[src/rtl/bp_pkg.sv]
// +---------------------------------------------------------------------------+
// | bp_pkg - shared constants, FSM state type and counter helper for the BHT   |
// | Rev 1.0                                                                    |
// +---------------------------------------------------------------------------+
`default_nettype none

package bp_pkg;

  localparam logic [5:0] BEQ = 6'b000100;
  localparam logic [5:0] BNE = 6'b000101;

  localparam int BP_BIMODAL = 0;
  localparam int BP_GSHARE  = 1;

  localparam int CNT_W_MAX = 4;

  typedef enum logic [0:0] {
    ST_INIT = 1'b0,
    ST_RUN  = 1'b1
  } bp_state_e;

  // Counter is carried at the widest legal width; callers truncate to cnt_w.
  function automatic logic [CNT_W_MAX-1:0] sat_update(
    input logic [CNT_W_MAX-1:0] cnt,
    input logic                 taken,
    input int                   cnt_w
  );
    logic [CNT_W_MAX-1:0] max_v;
    max_v = CNT_W_MAX'((1 << cnt_w) - 1);
    if (taken) begin
      sat_update = (cnt >= max_v) ? max_v : cnt + CNT_W_MAX'(1);
    end else begin
      sat_update = (cnt == '0) ? '0 : cnt - CNT_W_MAX'(1);
    end
  endfunction

endpackage

`default_nettype wire

[src/rtl/bp_sat_counter.sv]
// +---------------------------------------------------------------------------+
// | bp_sat_counter - combinational saturating up/down next-value logic        |
// | Rev 1.0                                                                    |
// +---------------------------------------------------------------------------+
`default_nettype none

module bp_sat_counter
  import bp_pkg::*;
#(
  parameter int CNT_W = 2
) (
  input  logic [CNT_W-1:0] cnt_i,
  input  logic             taken_i,
  output logic [CNT_W-1:0] cnt_o
);

  logic [CNT_W_MAX-1:0] w_next_wide;

  assign w_next_wide = sat_update(CNT_W_MAX'(cnt_i), taken_i, CNT_W);
  assign cnt_o       = w_next_wide[CNT_W-1:0];

endmodule

`default_nettype wire

[src/rtl/branch_predict_bht.sv]
// +---------------------------------------------------------------------------+
// | branch_predict_bht - bimodal/gshare branch history table with statistics  |
// | Rev 1.0                                                                    |
// +---------------------------------------------------------------------------+
`default_nettype none

module branch_predict_bht
  import bp_pkg::*;
#(
  parameter int IDX_W = 6,
  parameter int CNT_W = 2,
  parameter int MODE  = 0
) (
  input  logic             clk,
  input  logic             rst_n,
  input  logic             stall,
  input  logic [31:0]      if_pc,
  output logic             pred_taken,
  output logic [IDX_W-1:0] pred_idx,
  output logic             ready,
  input  logic             upd_valid,
  input  logic [IDX_W-1:0] upd_idx,
  input  logic             upd_taken,
  input  logic             upd_pred,
  output logic [31:0]      br_cnt,
  output logic [31:0]      miss_cnt
);

  localparam int             DEPTH    = 1 << IDX_W;
  localparam logic [CNT_W-1:0] INIT_VAL = CNT_W'((1 << (CNT_W - 1)) - 1);

  bp_state_e        state_q;
  logic             ready_q;
  logic [IDX_W-1:0] ptr_q;
  logic [IDX_W-1:0] ghr_q,      ghr_d;
  logic [31:0]      br_cnt_q,   br_cnt_d;
  logic [31:0]      miss_cnt_q, miss_cnt_d;
  logic [CNT_W-1:0] table_q [DEPTH];

  logic [IDX_W-1:0] w_pc_idx;
  logic [IDX_W-1:0] w_idx;
  logic [IDX_W-1:0] w_ghr_shift;
  logic             w_upd_fire;
  logic [CNT_W-1:0] w_sat_next;
  logic             w_we;
  logic [IDX_W-1:0] w_waddr;
  logic [CNT_W-1:0] w_wdata;
  logic             w_unused;

  assign w_pc_idx = if_pc[IDX_W+1:2];
  assign w_unused = ^{if_pc[31:IDX_W+2], if_pc[1:0], ghr_q};

  generate
    if (MODE == BP_GSHARE) begin : g_gshare
      assign w_idx = w_pc_idx ^ ghr_q;
    end else begin : g_bimodal
      assign w_idx = w_pc_idx;
    end
  endgenerate

  generate
    if (IDX_W == 1) begin : g_ghr_w1
      assign w_ghr_shift = upd_taken;
    end else begin : g_ghr_wn
      assign w_ghr_shift = {ghr_q[IDX_W-2:0], upd_taken};
    end
  endgenerate

  // Read is straight from the flops: an update this cycle shows up next cycle.
  assign pred_idx   = w_idx;
  assign pred_taken = ready_q & table_q[w_idx][CNT_W-1];
  assign ready      = ready_q;
  assign br_cnt     = br_cnt_q;
  assign miss_cnt   = miss_cnt_q;

  assign w_upd_fire = (state_q == ST_RUN) && upd_valid && !stall;

  bp_sat_counter #(
    .CNT_W (CNT_W)
  ) u_sat (
    .cnt_i   (table_q[upd_idx]),
    .taken_i (upd_taken),
    .cnt_o   (w_sat_next)
  );

  // Single write port shared by the init sweep and the update path.
  always_comb begin
    w_we    = 1'b0;
    w_waddr = ptr_q;
    w_wdata = INIT_VAL;
    if (state_q == ST_INIT) begin
      w_we = 1'b1;
    end else if (w_upd_fire) begin
      w_we    = 1'b1;
      w_waddr = upd_idx;
      w_wdata = w_sat_next;
    end
  end

  always_ff @(posedge clk) begin
    if (rst_n && w_we) begin
      table_q[w_waddr] <= w_wdata;
    end
  end

  always_ff @(posedge clk) begin
    if (!rst_n) begin
      state_q <= ST_INIT;
      ptr_q   <= '0;
      ready_q <= 1'b0;
    end else begin
      case (state_q)
        ST_INIT: begin
          ptr_q <= ptr_q + IDX_W'(1);
          if (ptr_q == IDX_W'(DEPTH - 1)) begin
            state_q <= ST_RUN;
            ready_q <= 1'b1;
          end
        end
        ST_RUN: begin
          ready_q <= 1'b1;
        end
        default: begin
          state_q <= ST_INIT;
          ptr_q   <= '0;
          ready_q <= 1'b0;
        end
      endcase
    end
  end

  always_comb begin
    ghr_d      = ghr_q;
    br_cnt_d   = br_cnt_q;
    miss_cnt_d = miss_cnt_q;
    if (w_upd_fire) begin
      ghr_d = w_ghr_shift;
      if (br_cnt_q != 32'hFFFF_FFFF) begin
        br_cnt_d = br_cnt_q + 32'd1;
      end
      if ((upd_taken != upd_pred) && (miss_cnt_q != 32'hFFFF_FFFF)) begin
        miss_cnt_d = miss_cnt_q + 32'd1;
      end
    end
  end

  always_ff @(posedge clk) begin
    if (!rst_n) begin
      ghr_q      <= '0;
      br_cnt_q   <= '0;
      miss_cnt_q <= '0;
    end else begin
      ghr_q      <= ghr_d;
      br_cnt_q   <= br_cnt_d;
      miss_cnt_q <= miss_cnt_d;
    end
  end

endmodule

`default_nettype wire

[config.mk]
export PLATFORM = ihp-sg13g2
export DESIGN_NAME = branch_predict_bht
export DESIGN_NICKNAME = d
export VERILOG_FILES = /design/src/rtl/bp_pkg.sv /design/src/rtl/bp_sat_counter.sv /design/src/rtl/branch_predict_bht.sv
export SDC_FILE = /design/constraint.sdc
export NUM_CORES = 1
export LEC_CHECK = 0
export ABC_CLOCK_PERIOD_IN_PS = 2230
export BUFFER_PORTS_ARGS = -buffer_cell sg13g2_buf_2
export CORE_MARGIN = 25
export CORE_UTILIZATION = 30
export DETAILED_ROUTE_END_ITERATION = 10
export GPL_TIMING_DRIVEN = 1
export PLACE_DENSITY_LB_ADDON = 0.05
export SLEW_MARGIN = 25
export SYNTH_ARGS = -nofsm -noshare
export SYNTH_HDL_FRONTEND = slang
export SYNTH_SLANG_ARGS = --single-unit
[constraint.sdc]
create_clock -name clk -period 2.23 [get_ports clk]
set_input_delay 0.1115 -clock clk [delete_from_list [all_inputs] [get_ports clk]]
set_output_delay 0.1115 -clock clk [all_outputs]
set_load 0.005 [all_outputs]
Yosys cells after proc, flatten, opt, wreduce, memory -nomap -nowiden
Memory sizes are Yosys's and may differ from the RTL's. Index checks and enable logic that the tools add are counted.

Bits in registers: 72. Memories kept: 1. Bits in writable memories: 128.

Reductions and logical operators: 8. $add $sub $neg: 5. $lt $le $gt $ge: 1. Equality and inequality tests: 5. Bitwise operators: 2. Multiplexer cells: 15.

Memory list: table_q (words 64, width 2, rd ports 2, clocked after Yosys merged registers in 0, wr ports 1, RTL line branch_predict_bht.sv:38) `logic [CNT_W-1:0] table_q [DEPTH];`.

Operators with widths (count): 32-bit by 1-bit adder with 32-bit output (second input constant) (2); 32-bit != test (second input constant) (2); 6-bit 2-to-1 mux (2); 2-bit 2-to-1 mux (5); 1-bit 2-to-1 mux (7); 6-bit by 1-bit adder with 6-bit output (second input constant) (1); 6-bit == test (second input constant) (1); 1-bit logical AND (4); 2-bit AND reduction (2); 2-bit by 1-bit adder with 2-bit output (second input constant) (1); 2-bit >= comparator (second input constant) (1); 2-bit logical NOT (1); 2-bit by 1-bit != test with 1-bit output (second input constant) (1); 1-bit one-hot mux with 2 select lines (1); 2-bit by 1-bit subtractor with 2-bit output (second input constant) (1); 1-bit bitwise AND (1); 1-bit logical NOT (1); 1-bit != test (1); 1-bit NOT (1).

Longest topological paths before layout
Gate-level depths: netlist (run 1).

Word-level depth: 7. Mapped depth: 13. Gate-level depth less buffers: 7.

By module
Synthesis (run 1) repeated with hierarchy kept, for this count alone.

Cells, all modules: 1011. Area, all modules: 20068.4 um2.

Modules (own cells, without submodules): branch_predict_bht (instances 1, area an instance 20013.9 um2, cells each 1005, seq. area each 9797.8 um2); bp_sat_counter (instances 1, area an instance 54.4 um2, cells each 6, seq. area each 0.0 um2).

Least setup slack after synthesis (run 1)
No wires, ideal clock.

Path kind: register to register. Start: reg miss_cnt_q[1] (netlist: miss_cnt[1]). End: reg miss_cnt_q[28] (netlist: miss_cnt[28]). Path buffers: 3. Cell stages (with the launch flop): 11. Slack: 708 ps. Clock period less this slack: 1522 ps. Arrival time: 1400 ps. Cells stage by stage: dfrbpq_1 > buf_8 > nand3_1 > nor3_2 > nand4_1 > buf_4 > nor4_2 > and3_1 > buf_2 > and3_1 > mux2_1.

Cells in the longest elaborated chain, start to end: 3. Elaborated cells between the ends (all ways): 4.

RTL lines: from (decl) (RTL line branch_predict_bht.sv:37) `logic [31:0] miss_cnt_q, miss_cnt_d;`; from (signal assigned) (RTL line branch_predict_bht.sv:155) `miss_cnt_q <= miss_cnt_d;`; parallel branches: the longest is 3 deep, another holds 32-bit by 1-bit adder with 32-bit output.

Several ways; the timed one is not identified. A chain may end at the register's enable or synchronous reset.

Final worst setup path (run 1)
Start: reg state_q. End: mem table_q[53][1].

Cells in the longest elaborated chain, start to end: 7. Elaborated cells between the ends (all ways): 11.

RTL lines: from (decl) (RTL line branch_predict_bht.sv:32) `bp_state_e state_q;`; from (signal assigned) (RTL line branch_predict_bht.sv:108) `state_q <= ST_INIT;`; from (signal assigned) (RTL line branch_predict_bht.sv:116) `state_q <= ST_RUN;`; from (signal assigned) (RTL line branch_predict_bht.sv:124) `state_q <= ST_INIT;`; 1-bit logical AND (2 in a row) (RTL line branch_predict_bht.sv:76) `assign w_upd_fire = (state_q == ST_RUN) && upd_valid && !stall;`; 1-bit 2-to-1 mux (RTL line branch_predict_bht.sv:93) `end else if (w_upd_fire) begin`; 1-bit 2-to-1 mux (RTL line branch_predict_bht.sv:91) `if (state_q == ST_INIT) begin`; 1-bit logical AND (RTL line branch_predict_bht.sv:101) `if (rst_n && w_we) begin`; 1-bit 2-to-1 mux (RTL line branch_predict_bht.sv:101); 1-bit 2-to-1 mux (not written as such) (RTL line branch_predict_bht.sv:102) `table_q[w_waddr] <= w_wdata;`; to (decl) (RTL line branch_predict_bht.sv:38).

Parallel ways exist; a longest one is shown, timed or not.

==> results.txt, run 1 <==
----------------------------------------------------
[Outcome]
  Result of the run ... finished, violations left
  Violations in the final reports ... fanout limit

[Synthesis]
  Warnings from Yosys ... 1
  Netlist cell types ... 36
  Avg Cell Area, Syn ... 16.6 sq um
  Total standard cell area after synthesis ... ~22000 sq um
  FF+latch count, synth ... 200
  Sequential share of the synthesized area ... 44.3%
  Post-Synthesis Cells ... 1328
  Top FF cell, synth ... sg13g2_dfrbpq_1

[Power]
  Standby leakage power ... 3020 nW
  Portion of total power attributed to combinational logic ... around 4.6%
  Maximum vdd ir drop ... 11.0 mV
  Fraction of power consumed by sequential logic ... 55.9%
  Switching Power ... 1.40 mW
  Portion of total power attributed to the clock network ... 39.5%
  Power density cells ... between 300 and 400 nW/um^2
  Net switching fraction of the power ... 16.7%
  P_int ... 6.99 mW

[Run]
  Max-capacitance violation count ... 0

[Timing]
  Setup repair after global routing missed its margin ... false
  Skew final ... between 0.006 and 0.007 ns
  Transition time at the pin with the least slew margin ... roughly 0.41 ns
  Final setup violation count ... 0
  Max-slew violation count ... 0
  Min Tclk post-route ... 2.05 ns
  Relative max-transition margin ... 83.7%
  Final worst path period share ... 92.1%
  Final-layout setup total negative slack ... 0 ns
  Pins over their fanout limit ... 1
  Hold Fails Final Rpt ... 0
  Timing-limited maximum frequency ... 487 MHz

[Die]
  Die width ... 321 microns
  Row Count ... roughly 70
  Number of I/O pins ... 116
  Initial core utilization ... 30.4%
  Tap cell instance count ... 0
  Core area ... just over 70000 sq um
  Y dimension of the die ... 321 microns
  Die area ... 103000 sq um

[Placed design]
  Placer's final routability congestion estimate ... 0.515
  Count of buffers from port buffering ... 89
  DP Area ... 24200 sq um
  DP Wirelength ... 44.4 mm

[Worst setup path]
  Type of origin of the critical path ... register
  Worst setup path class ... reg -> reg
  Req. time, crit path ... 2.48 ns
  Critical R2R Capture ... table_q[53][1]$_DFFE_PP_
  Worst Path Arrival ... about 2.3 ns
  Internal reg-to-reg setup slack ... 0.18 ns
  Launch point of the critical path ... state_q$_SDFF_PN0_
  Sort of element at the end of the critical path ... register
  End point of the critical path ... table_q[53][1]$_DFFE_PP_
  Crit path max fanout ... 8
  Start of the worst register-to-register path ... state_q$_SDFF_PN0_
  Path depth of the worst reg2reg path ... 9

[Global route]
  Vias in the first global route ... 10900
  Gr ovfl total ... 0
  Global-route usage over all layers ... 7.20%
  Antenna violations before repair ... 0
  Largest net degree at the start of global routing ... 17
  Wire length of the first global-routing pass ... 82.6 mm

[CTS]
  Clock tree from TritonCTS ... done
  H-Tree Level Count ... 5
  Hold-fix buffers, CTS ... 0
  Number of buffers created by CTS ... just under 50
  Buffer depth of the longest clock path ... 3
  Number of buffers inserted by post-CTS setup repair ... 0
  Resize count post-CTS ... 0
  Worst-skew pair later-pin latency ... 0.39 ns
  Clock transition at the registers of the reported paths ... 0.03 ns
  Count of clock tree sinks ... 200
  CTS Root Cell ... sg13g2_buf_8

[Route]
  DR pass1 iterations ... 4
  Final routed DRC violation total ... 0
  Vias per cell ... 6.08
  Routed wire length on Metal3 ... 28.6 mm
  Wire length after detailed routing ... 56.8 mm
  DR WL Metal4 ... ~900 microns
  Drt wl/cell ... between 30 and 40 microns
  Detailed router's first-iteration violation count ... 445
  Antenna violation net count after detailed routing ... 0
  Metal2 wire length ... 27.3 mm
  Via total after detailed routing ... just over 10000

[Final layout]
  Finished layout cell area ... approximately 26000 sq um
  Area Overhead vs Synth ... 16.5%
  Most frequent cells in the layout ... sg13g2_dfrbpq_1 (200), sg13g2_tiehi (200), sg13g2_nor2_1 (137), sg13g2_a22oi_1 (137), sg13g2_buf_1 (136)
  ANT cells ... 0
  Fin nets ... 1738
  Layout cell share with drive strength beyond 1 ... 11.6%

[Min path]
  Hold Path Class ... in -> reg

----------------------------------------------------
==> cells by family after synthesis <==
group	count (synthesis)	synth area share [%]
multiplexers	72	10.4
AO/OA/AOI/OAI	303	13.6
other	1	0.0328
buffers and inverters	231	9.38
AND/OR/NAND/NOR	462	18.3
XOR/XNOR	59	3.87
flip-flops	200	44.3
==> cell usage after synthesis, types with 2 or more instances <==
cell | n | area [sq um]
sg13g2_a21oi_2 | 3 | 43.5
sg13g2_nand3b_1 | 3 | 38.1
sg13g2_buf_4 | 13 | 189
sg13g2_nand2_2 | 6 | 65.3
sg13g2_a22oi_1 | 137 | 1490
sg13g2_xnor2_1 | 22 | 319
sg13g2_nand4_1 | 19 | 207
sg13g2_o21ai_1 | 80 | 726
sg13g2_a21oi_1 | 81 | 735
sg13g2_mux4_1 | 50 | 1910
sg13g2_nor2_1 | 137 | 994
sg13g2_nor4_2 | 7 | 152
sg13g2_inv_1 | 83 | 452
sg13g2_a21o_1 | 2 | 25.4
sg13g2_buf_2 | 67 | 608
sg13g2_nand2b_1 | 6 | 54.4
sg13g2_dfrbpq_1 | 200 | 9800
sg13g2_and4_1 | 9 | 131
sg13g2_and3_1 | 18 | 229
sg13g2_nand2_1 | 99 | 719
sg13g2_nor3_1 | 12 | 109
sg13g2_nor2b_1 | 16 | 145
sg13g2_and2_1 | 32 | 290
sg13g2_nand3_1 | 79 | 717
sg13g2_buf_1 | 49 | 356
sg13g2_or2_1 | 11 | 99.8
sg13g2_buf_8 | 18 | 425
sg13g2_mux2_1 | 22 | 399
sg13g2_nor2_2 | 4 | 43.5
sg13g2_xor2_1 | 37 | 537
==> how the worst min path moves through the flow <==
| stage | start | end | slack [ns] | cells past startpoint |
|---|---|---|---|---|
| after floorplan | miss_cnt[15]$_SDFFE_PN0P_ | miss_cnt[15] | 0.27 | 0 |
| after global placement | table_q[37][0]$_DFFE_PP_ | table_q[37][0]$_DFFE_PP_ | 0.29 | 2 |
| after detailed placement | table_q[30][0]$_DFFE_PP_ | table_q[30][0]$_DFFE_PP_ | 0.29 | 2 |
| after CTS | upd_taken | table_q[0][0]$_DFFE_PP_ | 0.09 | 4 |
| after global routing | upd_taken | table_q[0][0]$_DFFE_PP_ | 0.14 | 4 |
| final | upd_taken | table_q[0][0]$_DFFE_PP_ | 0.13 | 4 |
==> power groups by stage <==
stage / sequential, mW / clock [mW] / combinational [mW]
finish: 4.70 / 3.31 / 0.385
global route: 4.69 / 3.56 / 0.418
global placement: 4.74 / 0 / 0.383
CTS: 4.69 / 3.39 / 0.382
floorplan: 4.74 / 0 / 0.299
detailed placement: 4.74 / 0 / 0.382
==> critical path, stage by stage, from the launching register on <==
cell,delay [ns]
sg13g2_dfrbpq_1,0.24
sg13g2_nand3b_1,0.31
sg13g2_buf_1,0.20
sg13g2_o21ai_1,0.29
sg13g2_and3_1,0.20
sg13g2_buf_1,0.18
sg13g2_and2_1,0.14
sg13g2_o21ai_1,0.05
sg13g2_buf_2,0.19
sg13g2_o21ai_1,0.12
==> area by class of cell <==
type,instances,area (sq um)
clock buffers,49,1500
clock inverters,8,43.5
fillers,4812,46900
inverters,83,452
multi-input cells,896,10200
flip-flops and latches,200,9800
tie cells,200,1450
repair buffers,264,2280
==> per-layer routing <==
layer / share of wire [%] / vias to the layer above / track usage, %
Metal1: - / 5378 / -
Metal2: 48 / 4805 / 15.9
Metal3: 50 / 147 / 13.1
Metal4: 1.6 / 2 / 0
Metal5: 0.0018 / - / 0
==> through the flow <==
step,util [%],cells,power (mW),worst slack [ns],hold WS (ns)
finish,35.5,1700,8.39,0.177,0.127
global route,35.5,1700,8.67,0.00392,0.135
CTS,35.5,1700,8.47,0.143,0.0910
detailed placement,33.3,1643,5.12,0.0658,0.288
global placement,33.3,1643,5.12,0.0679,0.288
floorplan,-,1527,5.03,0.708,0.273
==> state kept, by name, summed over array words and instances, names as in the netlist <==
register	flops
ready	1
table_q	128
state_q	1
miss_cnt	32
ptr_q	6
br_cnt	32
(Power assumes the default switching activity.)
==> run 2: changes to the inputs <==
--- a/config.mk
+++ b/config.mk
@@ -5,9 +5,9 @@
 export SDC_FILE = /design/constraint.sdc
 export NUM_CORES = 1
 export LEC_CHECK = 0
-export ABC_CLOCK_PERIOD_IN_PS = 2230
+export ABC_CLOCK_PERIOD_IN_PS = 2300
 export BUFFER_PORTS_ARGS = -buffer_cell sg13g2_buf_2
-export CORE_MARGIN = 25
+export CORE_MARGIN = 24
 export CORE_UTILIZATION = 30
 export DETAILED_ROUTE_END_ITERATION = 10
 export GPL_TIMING_DRIVEN = 1
==> constraint.sdc (replaced) <==
create_clock -name clk -period 2.3 [get_ports clk]
set_input_delay 0.115 -clock clk [delete_from_list [all_inputs] [get_ports clk]]
set_output_delay 0.115 -clock clk [all_outputs]
set_load 0.005 [all_outputs]
==> results.txt, run 2 (synthesis results as in run 1) <==
----------------------------------------------------
[Route]
  Wire length after detailed routing ... 56.2 mm
  Antenna violation net count after detailed routing ... 0
  Via total after detailed routing ... ~10000
  Vias per cell ... between 6 and 7
  Final routed DRC violation total ... 0
  Drt wl/cell ... approximately 33 microns
  Detailed router's first-iteration violation count ... approximately 550
  DR pass1 iterations ... 4

[Worst setup path]
  Sort of element at the end of the critical path ... register
  Slowest stage cell on the critical path ... sg13g2_dfrbpq_1
  Internal reg-to-reg setup slack ... 0.1 ns
  Type of origin of the critical path ... register
  Req. time, crit path ... 2.55 ns
  Worst Path Arrival ... between 2 and 2.5 ns
  Start of the worst register-to-register path ... state_q$_SDFF_PN0_
  Crit path max fanout ... 7
  Number of cells on the critical path ... 10
  Longest individual stage delay on the worst path ... 0.25 ns
  Path depth of the worst reg2reg path ... 10
  Cell family with most CP delay ... buffers and inverters
  CP Buf/Inv Count ... 4
  Worst setup path class ... reg -> reg
  Ordered list of cells on the worst path ... nand3b_1 -> buf_1 -> buf_1 -> o21ai_1 -> and3_1 -> buf_2 -> and2_1 -> o21ai_1 -> buf_1 -> o21ai_1
  Critical R2R Capture ... table_q[45][1]$_DFFE_PP_

[Global route]
  Global-route usage over all layers ... 7.15%
  Antenna violations before repair ... 0
  Wire length of the first global-routing pass ... 81.2 mm
  Gr ovfl total ... 0
  Vias in the first global route ... 10700
  Largest net degree at the start of global routing ... 17

[Power]
  Net switching fraction of the power ... 16.6%
  Fraction of power consumed by sequential logic ... between 50% and 60%
  P_int ... ~6.8 mW
  Switching Power ... 1.35 mW
  Portion of total power attributed to the clock network ... 39.3%
  Maximum vdd ir drop ... 9.34 mV
  Power density cells ... 315 nW/um^2
  Portion of total power attributed to combinational logic ... ~4.8%
  Overall power after layout ... 8.14 mW
  Standby leakage power ... 3030 nW

[Die]
  Core area ... 72800 sq um
  Initial core utilization ... 30.4%
  Die width ... 319 microns
  Die area ... 102000 sq um
  Row Count ... 71
  Y dimension of the die ... 319 microns
  Tap cell instance count ... 0
  Number of I/O pins ... 116

[Timing]
  Setup repair after global routing missed its margin ... false
  Hold Fails Final Rpt ... 0
  Skew final ... around 0.0057 ns
  Final worst path period share ... 95.8%
  Min Tclk post-route ... 2.20 ns
  Final setup violation count ... 0
  Relative max-transition margin ... just over 80%
  Transition time at the pin with the least slew margin ... 0.445 ns
  Pins over their fanout limit ... 1
  Worst hold slack after final layout ... 0.210 ns
  Max-slew violation count ... 0
  Timing-limited maximum frequency ... 454 MHz

[Placed design]
  Placed cell count ... roughly 1600
  Count of buffers from port buffering ... 89
  Placer's final routability congestion estimate ... 0.521
  DP Wirelength ... 43.6 mm

[CTS]
  H-Tree Level Count ... 5
  CTS Root Cell ... sg13g2_buf_8
  Clock transition at the registers of the reported paths ... 0.03 ns
  Buffer depth of the longest clock path ... 3
  Count of clock tree sinks ... 200
  Number of buffers created by CTS ... 49
  Worst-skew pair later-pin latency ... 0.39 ns
  Clock tree from TritonCTS ... done

[Run]
  Max-capacitance violation count ... 0

[Final layout]
  Fin nets ... 1744
  Max FFs per register ... 128
  Area Overhead vs Synth ... 16.9%
  Layout cell share with drive strength beyond 1 ... between 10% and 20%
  Most frequent cells in the layout ... sg13g2_dfrbpq_1 (200), sg13g2_tiehi (200), sg13g2_nor2_1 (137), sg13g2_a22oi_1 (137), sg13g2_buf_1 (137)
  Number of filler cells placed in the layout ... 4783
  Post-Layout Cell Count ... 1706
  ANT cells ... 0
  Most flops, register ... table_q

[Min path]
  Hold Path Class ... in -> reg
  Launch instance of the worst min-delay path ... upd_taken
  Number of cells on the worst hold path ... 5
  Endpoint of the worst hold path ... table_q[9][1]$_DFFE_PP_

[Outcome]
  Result of the run ... finished, violations left
  Violations in the final reports ... fanout limit

----------------------------------------------------
-- run 2: final cells by class --
class / count / area [sq um] / share of cell area [%]
clock buffers: 49 / 1500 / 5.82
clock inverters: 8 / 43.5 / 0.168
repair buffers: 270 / 2380 / 9.19
inverters: 83 / 452 / 1.75
flip-flops and latches: 200 / 9800 / 37.9
multi-input cells: 896 / 10200 / 39.6
tie cells: 200 / 1450 / 5.61
-- run 2: what timing repair did --
action / CTS / global route
setup endpoints to repair: 6 / 0
resized for setup: 0 / 0
hold endpoints to repair: 1 / 0
setup buffers: 2 / 0
hold buffers: 1 / 0
-- run 2: worst max-delay path by stage --
stage / startpoint / endpoint / slack (ns)
2_1_floorplan: miss_cnt[1]$_SDFFE_PN0P_ / miss_cnt[28]$_SDFFE_PN0P_ / 0.78
3_3_place_gp: upd_idx[0] / table_q[45][1]$_DFFE_PP_ / -0.08
5_1_grt: state_q$_SDFF_PN0_ / table_q[61][1]$_DFFE_PP_ / 0.01
3_5_place_dp: upd_idx[0] / table_q[61][1]$_DFFE_PP_ / -0.1
6_report: state_q$_SDFF_PN0_ / table_q[45][1]$_DFFE_PP_ / 0.1
4_1_cts: state_q$_SDFF_PN0_ / table_q[61][1]$_DFFE_PP_ / 0.14
-- run 2: power groups by stage --
stage          registers (mW)  clock network, mW  logic (mW)
6_report                 4.55               3.20       0.392
4_1_cts                  4.55               3.28       0.390
3_5_place_dp             4.60                  0       0.388
2_1_floorplan            4.59                  0       0.289
3_3_place_gp             4.60                  0       0.389
5_1_grt                  4.55               3.42       0.425
-- run 2: worst reg2reg max path: stages, from the launching register on --
cell and delay [ns]:
sg13g2_dfrbpq_1 0.25, sg13g2_nand3b_1 0.19, sg13g2_buf_1 0.18, sg13g2_buf_1 0.14, sg13g2_o21ai_1 0.24, sg13g2_and3_1 0.21, sg13g2_buf_2 0.18, sg13g2_and2_1 0.13
sg13g2_o21ai_1 0.21, sg13g2_buf_1 0.21, sg13g2_o21ai_1 0.12
-- run 2: per-layer routing --
layer / GRT usage, % / vias to the layer above / routed length, microns
Metal1: - / 5385 / -
Metal2: 16.3 / 4769 / 27900
Metal3: 12.7 / 133 / 27300
Metal4: 0 / 0 / 986
Metal5: 0 / - / 0
-- run 2: stage by stage --
stage	utilization (%)	TNS [ns]	area, sq um	worst slack, ns
finish	35.5	0	25900	0.0955
global route	35.5	0	25900	0.0145
CTS	35.5	0	25900	0.136
detailed placement	33.4	-0.882	24300	-0.0994
global placement	33.4	-0.912	24300	-0.0807
floorplan	-	0	23600	0.778
==> run 3: changes to the inputs <==
--- a/config.mk
+++ b/config.mk
@@ -9,6 +9,7 @@
 export BUFFER_PORTS_ARGS = -buffer_cell sg13g2_buf_2
 export CORE_MARGIN = 24
 export CORE_UTILIZATION = 30
+export CTS_BUF_LIST = sg13g2_buf_4
 export DETAILED_ROUTE_END_ITERATION = 10
 export GPL_TIMING_DRIVEN = 1
 export PLACE_DENSITY_LB_ADDON = 0.05
==> results.txt, run 3 (synthesis results as in run 1) <==
----------------------------------------------------
[Die]
  Y dimension of the die ... 319 microns
  Initial core utilization ... 30.4%
  Number of I/O pins ... 116
  Row Count ... 71
  Die area ... 102000 sq um
  Tap cell instance count ... 0
  Die width ... ~320 microns
  Core area ... a little over 70000 sq um

[CTS]
  Number of buffers created by CTS ... ~50
  Clock tree from TritonCTS ... done
  Count of clock tree sinks ... 200
  Clock transition at the registers of the reported paths ... approximately 0.050 ns
  CTS Root Cell ... sg13g2_buf_4
  Worst-skew pair later-pin latency ... 0.43 ns
  Resize count post-CTS ... 0
  Buffer depth of the longest clock path ... 3
  H-Tree Level Count ... 5

[Worst setup path]
  Worst setup path class ... reg -> reg
  Crit path max fanout ... 7
  Worst Path Arrival ... ~2.5 ns
  CP Buf/Inv Count ... 4
  Slowest stage cell on the critical path ... sg13g2_dfrbpq_1
  Req. time, crit path ... between 2 and 3 ns
  Cell family with most CP delay ... buffers and inverters
  Type of origin of the critical path ... register
  Ordered list of cells on the worst path ... nand3b_1 -> buf_1 -> buf_1 -> o21ai_1 -> and3_1 -> buf_2 -> and2_1 -> o21ai_1 -> buf_1 -> o21ai_1
  Sort of element at the end of the critical path ... register
  Longest individual stage delay on the worst path ... 0.25 ns

[Timing]
  Max-slew violation count ... 0
  Skew final ... around 0.014 ns
  Pins over their fanout limit ... 1
  Hold Fails Final Rpt ... 0
  Relative max-transition margin ... 82.2%
  Min Tclk post-route ... 2.18 ns
  Setup repair after global routing missed its margin ... false
  Transition time at the pin with the least slew margin ... roughly 0.45 ns
  Final-layout setup total negative slack ... 0 ns
  Final setup violation count ... 0
  Worst hold slack after final layout ... 0.160 ns
  PnR worst setup slack ... 0.122 ns
  Timing-limited maximum frequency ... 459 MHz
  Final worst path period share ... 94.7%

[Placed design]
  Pre-CTS setup slack ... -0.0994 ns
  Placed cell count ... 1646
  Count of buffers from port buffering ... 89
  DP Area ... 24300 sq um
  Placer's final routability congestion estimate ... 0.521
  DP Wirelength ... roughly 44 mm

[Final layout]
  Max FFs per register ... around 130
  Finished layout cell area ... 25100 sq um
  Layout cell share with drive strength beyond 1 ... 11.8%
  Final design utilization ... roughly a third
  Post-Layout Cell Count ... 1706
  ANT cells ... 0
  Area Overhead vs Synth ... 13.4%
  Most frequent cells in the layout ... sg13g2_dfrbpq_1 (200), sg13g2_tiehi (200), sg13g2_nor2_1 (137), sg13g2_a22oi_1 (137), sg13g2_buf_1 (137)
  Fin nets ... 1744
  Number of filler cells placed in the layout ... 4856
  Most flops, register ... table_q

[Run]
  Max-capacitance violation count ... 0

[Route]
  DR WL Metal4 ... 1.03 mm
  Wire length after detailed routing ... 56.3 mm
  Antenna violation net count after detailed routing ... 0
  Metal2 wire length ... 27.8 mm
  Drt wl/cell ... 33.0 microns
  DR pass1 iterations ... 4
  Via total after detailed routing ... just over 10000
  Final routed DRC violation total ... 0
  Vias per cell ... just over 6
  Detailed router's first-iteration violation count ... 588
  Routed wire length on Metal3 ... between 20 and 30 mm

[Power]
  Standby leakage power ... between 3000 and 4000 nW
  Power density cells ... approximately 260 nW/um^2
  Overall power after layout ... 6.61 mW
  Maximum vdd ir drop ... roughly 3.6 mV

[Global route]
  Wire length of the first global-routing pass ... 81.2 mm
  Antenna violations before repair ... 0
  Vias in the first global route ... ~11000
  Global-route usage over all layers ... a little over 7%
  Largest net degree at the start of global routing ... 17
  Gr ovfl total ... 0

[Min path]
  Hold Path Class ... in -> reg

[Outcome]
  Violations in the final reports ... fanout limit
  Result of the run ... finished, violations left

----------------------------------------------------
==> run 3: changes by cell type in the layout (fill, tap and decap cells not counted) <==
cell           change
sg13g2_buf_4      +49
sg13g2_buf_8      -33
sg13g2_buf_16     -16
==> run 3: layout make-up <==
class / count / area, sq um / area share [%]
multi-input combinational: 896 / 10200 / 40.8
sequential: 200 / 9800 / 39.1
timing repair buffer: 270 / 2380 / 9.48
tie: 200 / 1450 / 5.79
clock buffer: 49 / 711 / 2.84
inverter: 83 / 452 / 1.80
clock inverter: 8 / 43.5 / 0.174
==> run 3: what timing repair did <==
action | in CTS | in global routing
endpoints found under the setup margin | 6 | 0
endpoints found under the hold margin | 3 | 0
setup buffers | 2 | 0
hold buffers | 1 | 0
==> run 3: tightest hold or removal path: stages <==
cell,delay (ns)
sg13g2_buf_2,0.11
sg13g2_and2_1,0.09
sg13g2_o21ai_1,0.07
sg13g2_buf_1,0.11
sg13g2_o21ai_1,0.06
==> run 3: routing by layer <==
metal   part of all wire (%)  global-route usage, %  vias up
Metal5                0.0018                      0        -
Metal4                   1.8                      0        2
Metal3                    49                   12.6      140
Metal2                    49                   16.3     4768
Metal1                     -                      -     5380
==> run 3: final timing paths <==
path / startpoint / endpoint / slack [ns] / cells after the start
worst max register to register: state_q$_SDFF_PN0_ / table_q[61][1]$_DFFE_PP_ / 0.12 / 10
worst max-delay path: state_q$_SDFF_PN0_ / table_q[61][1]$_DFFE_PP_ / 0.12 / 10
worst min register to register: table_q[13][0]$_DFFE_PP_ / table_q[13][0]$_DFFE_PP_ / 0.30 / 2
worst min-delay path: upd_taken / table_q[9][1]$_DFFE_PP_ / 0.16 / 5
==> run 3: report_power, final <==
part	internal [mW]	switching, mW	total (mW)
sequential	4.53	0.00445	4.53
clock	0.794	0.889	1.69
combinational	0.159	0.234	0.393
total	5.48	1.13	6.61
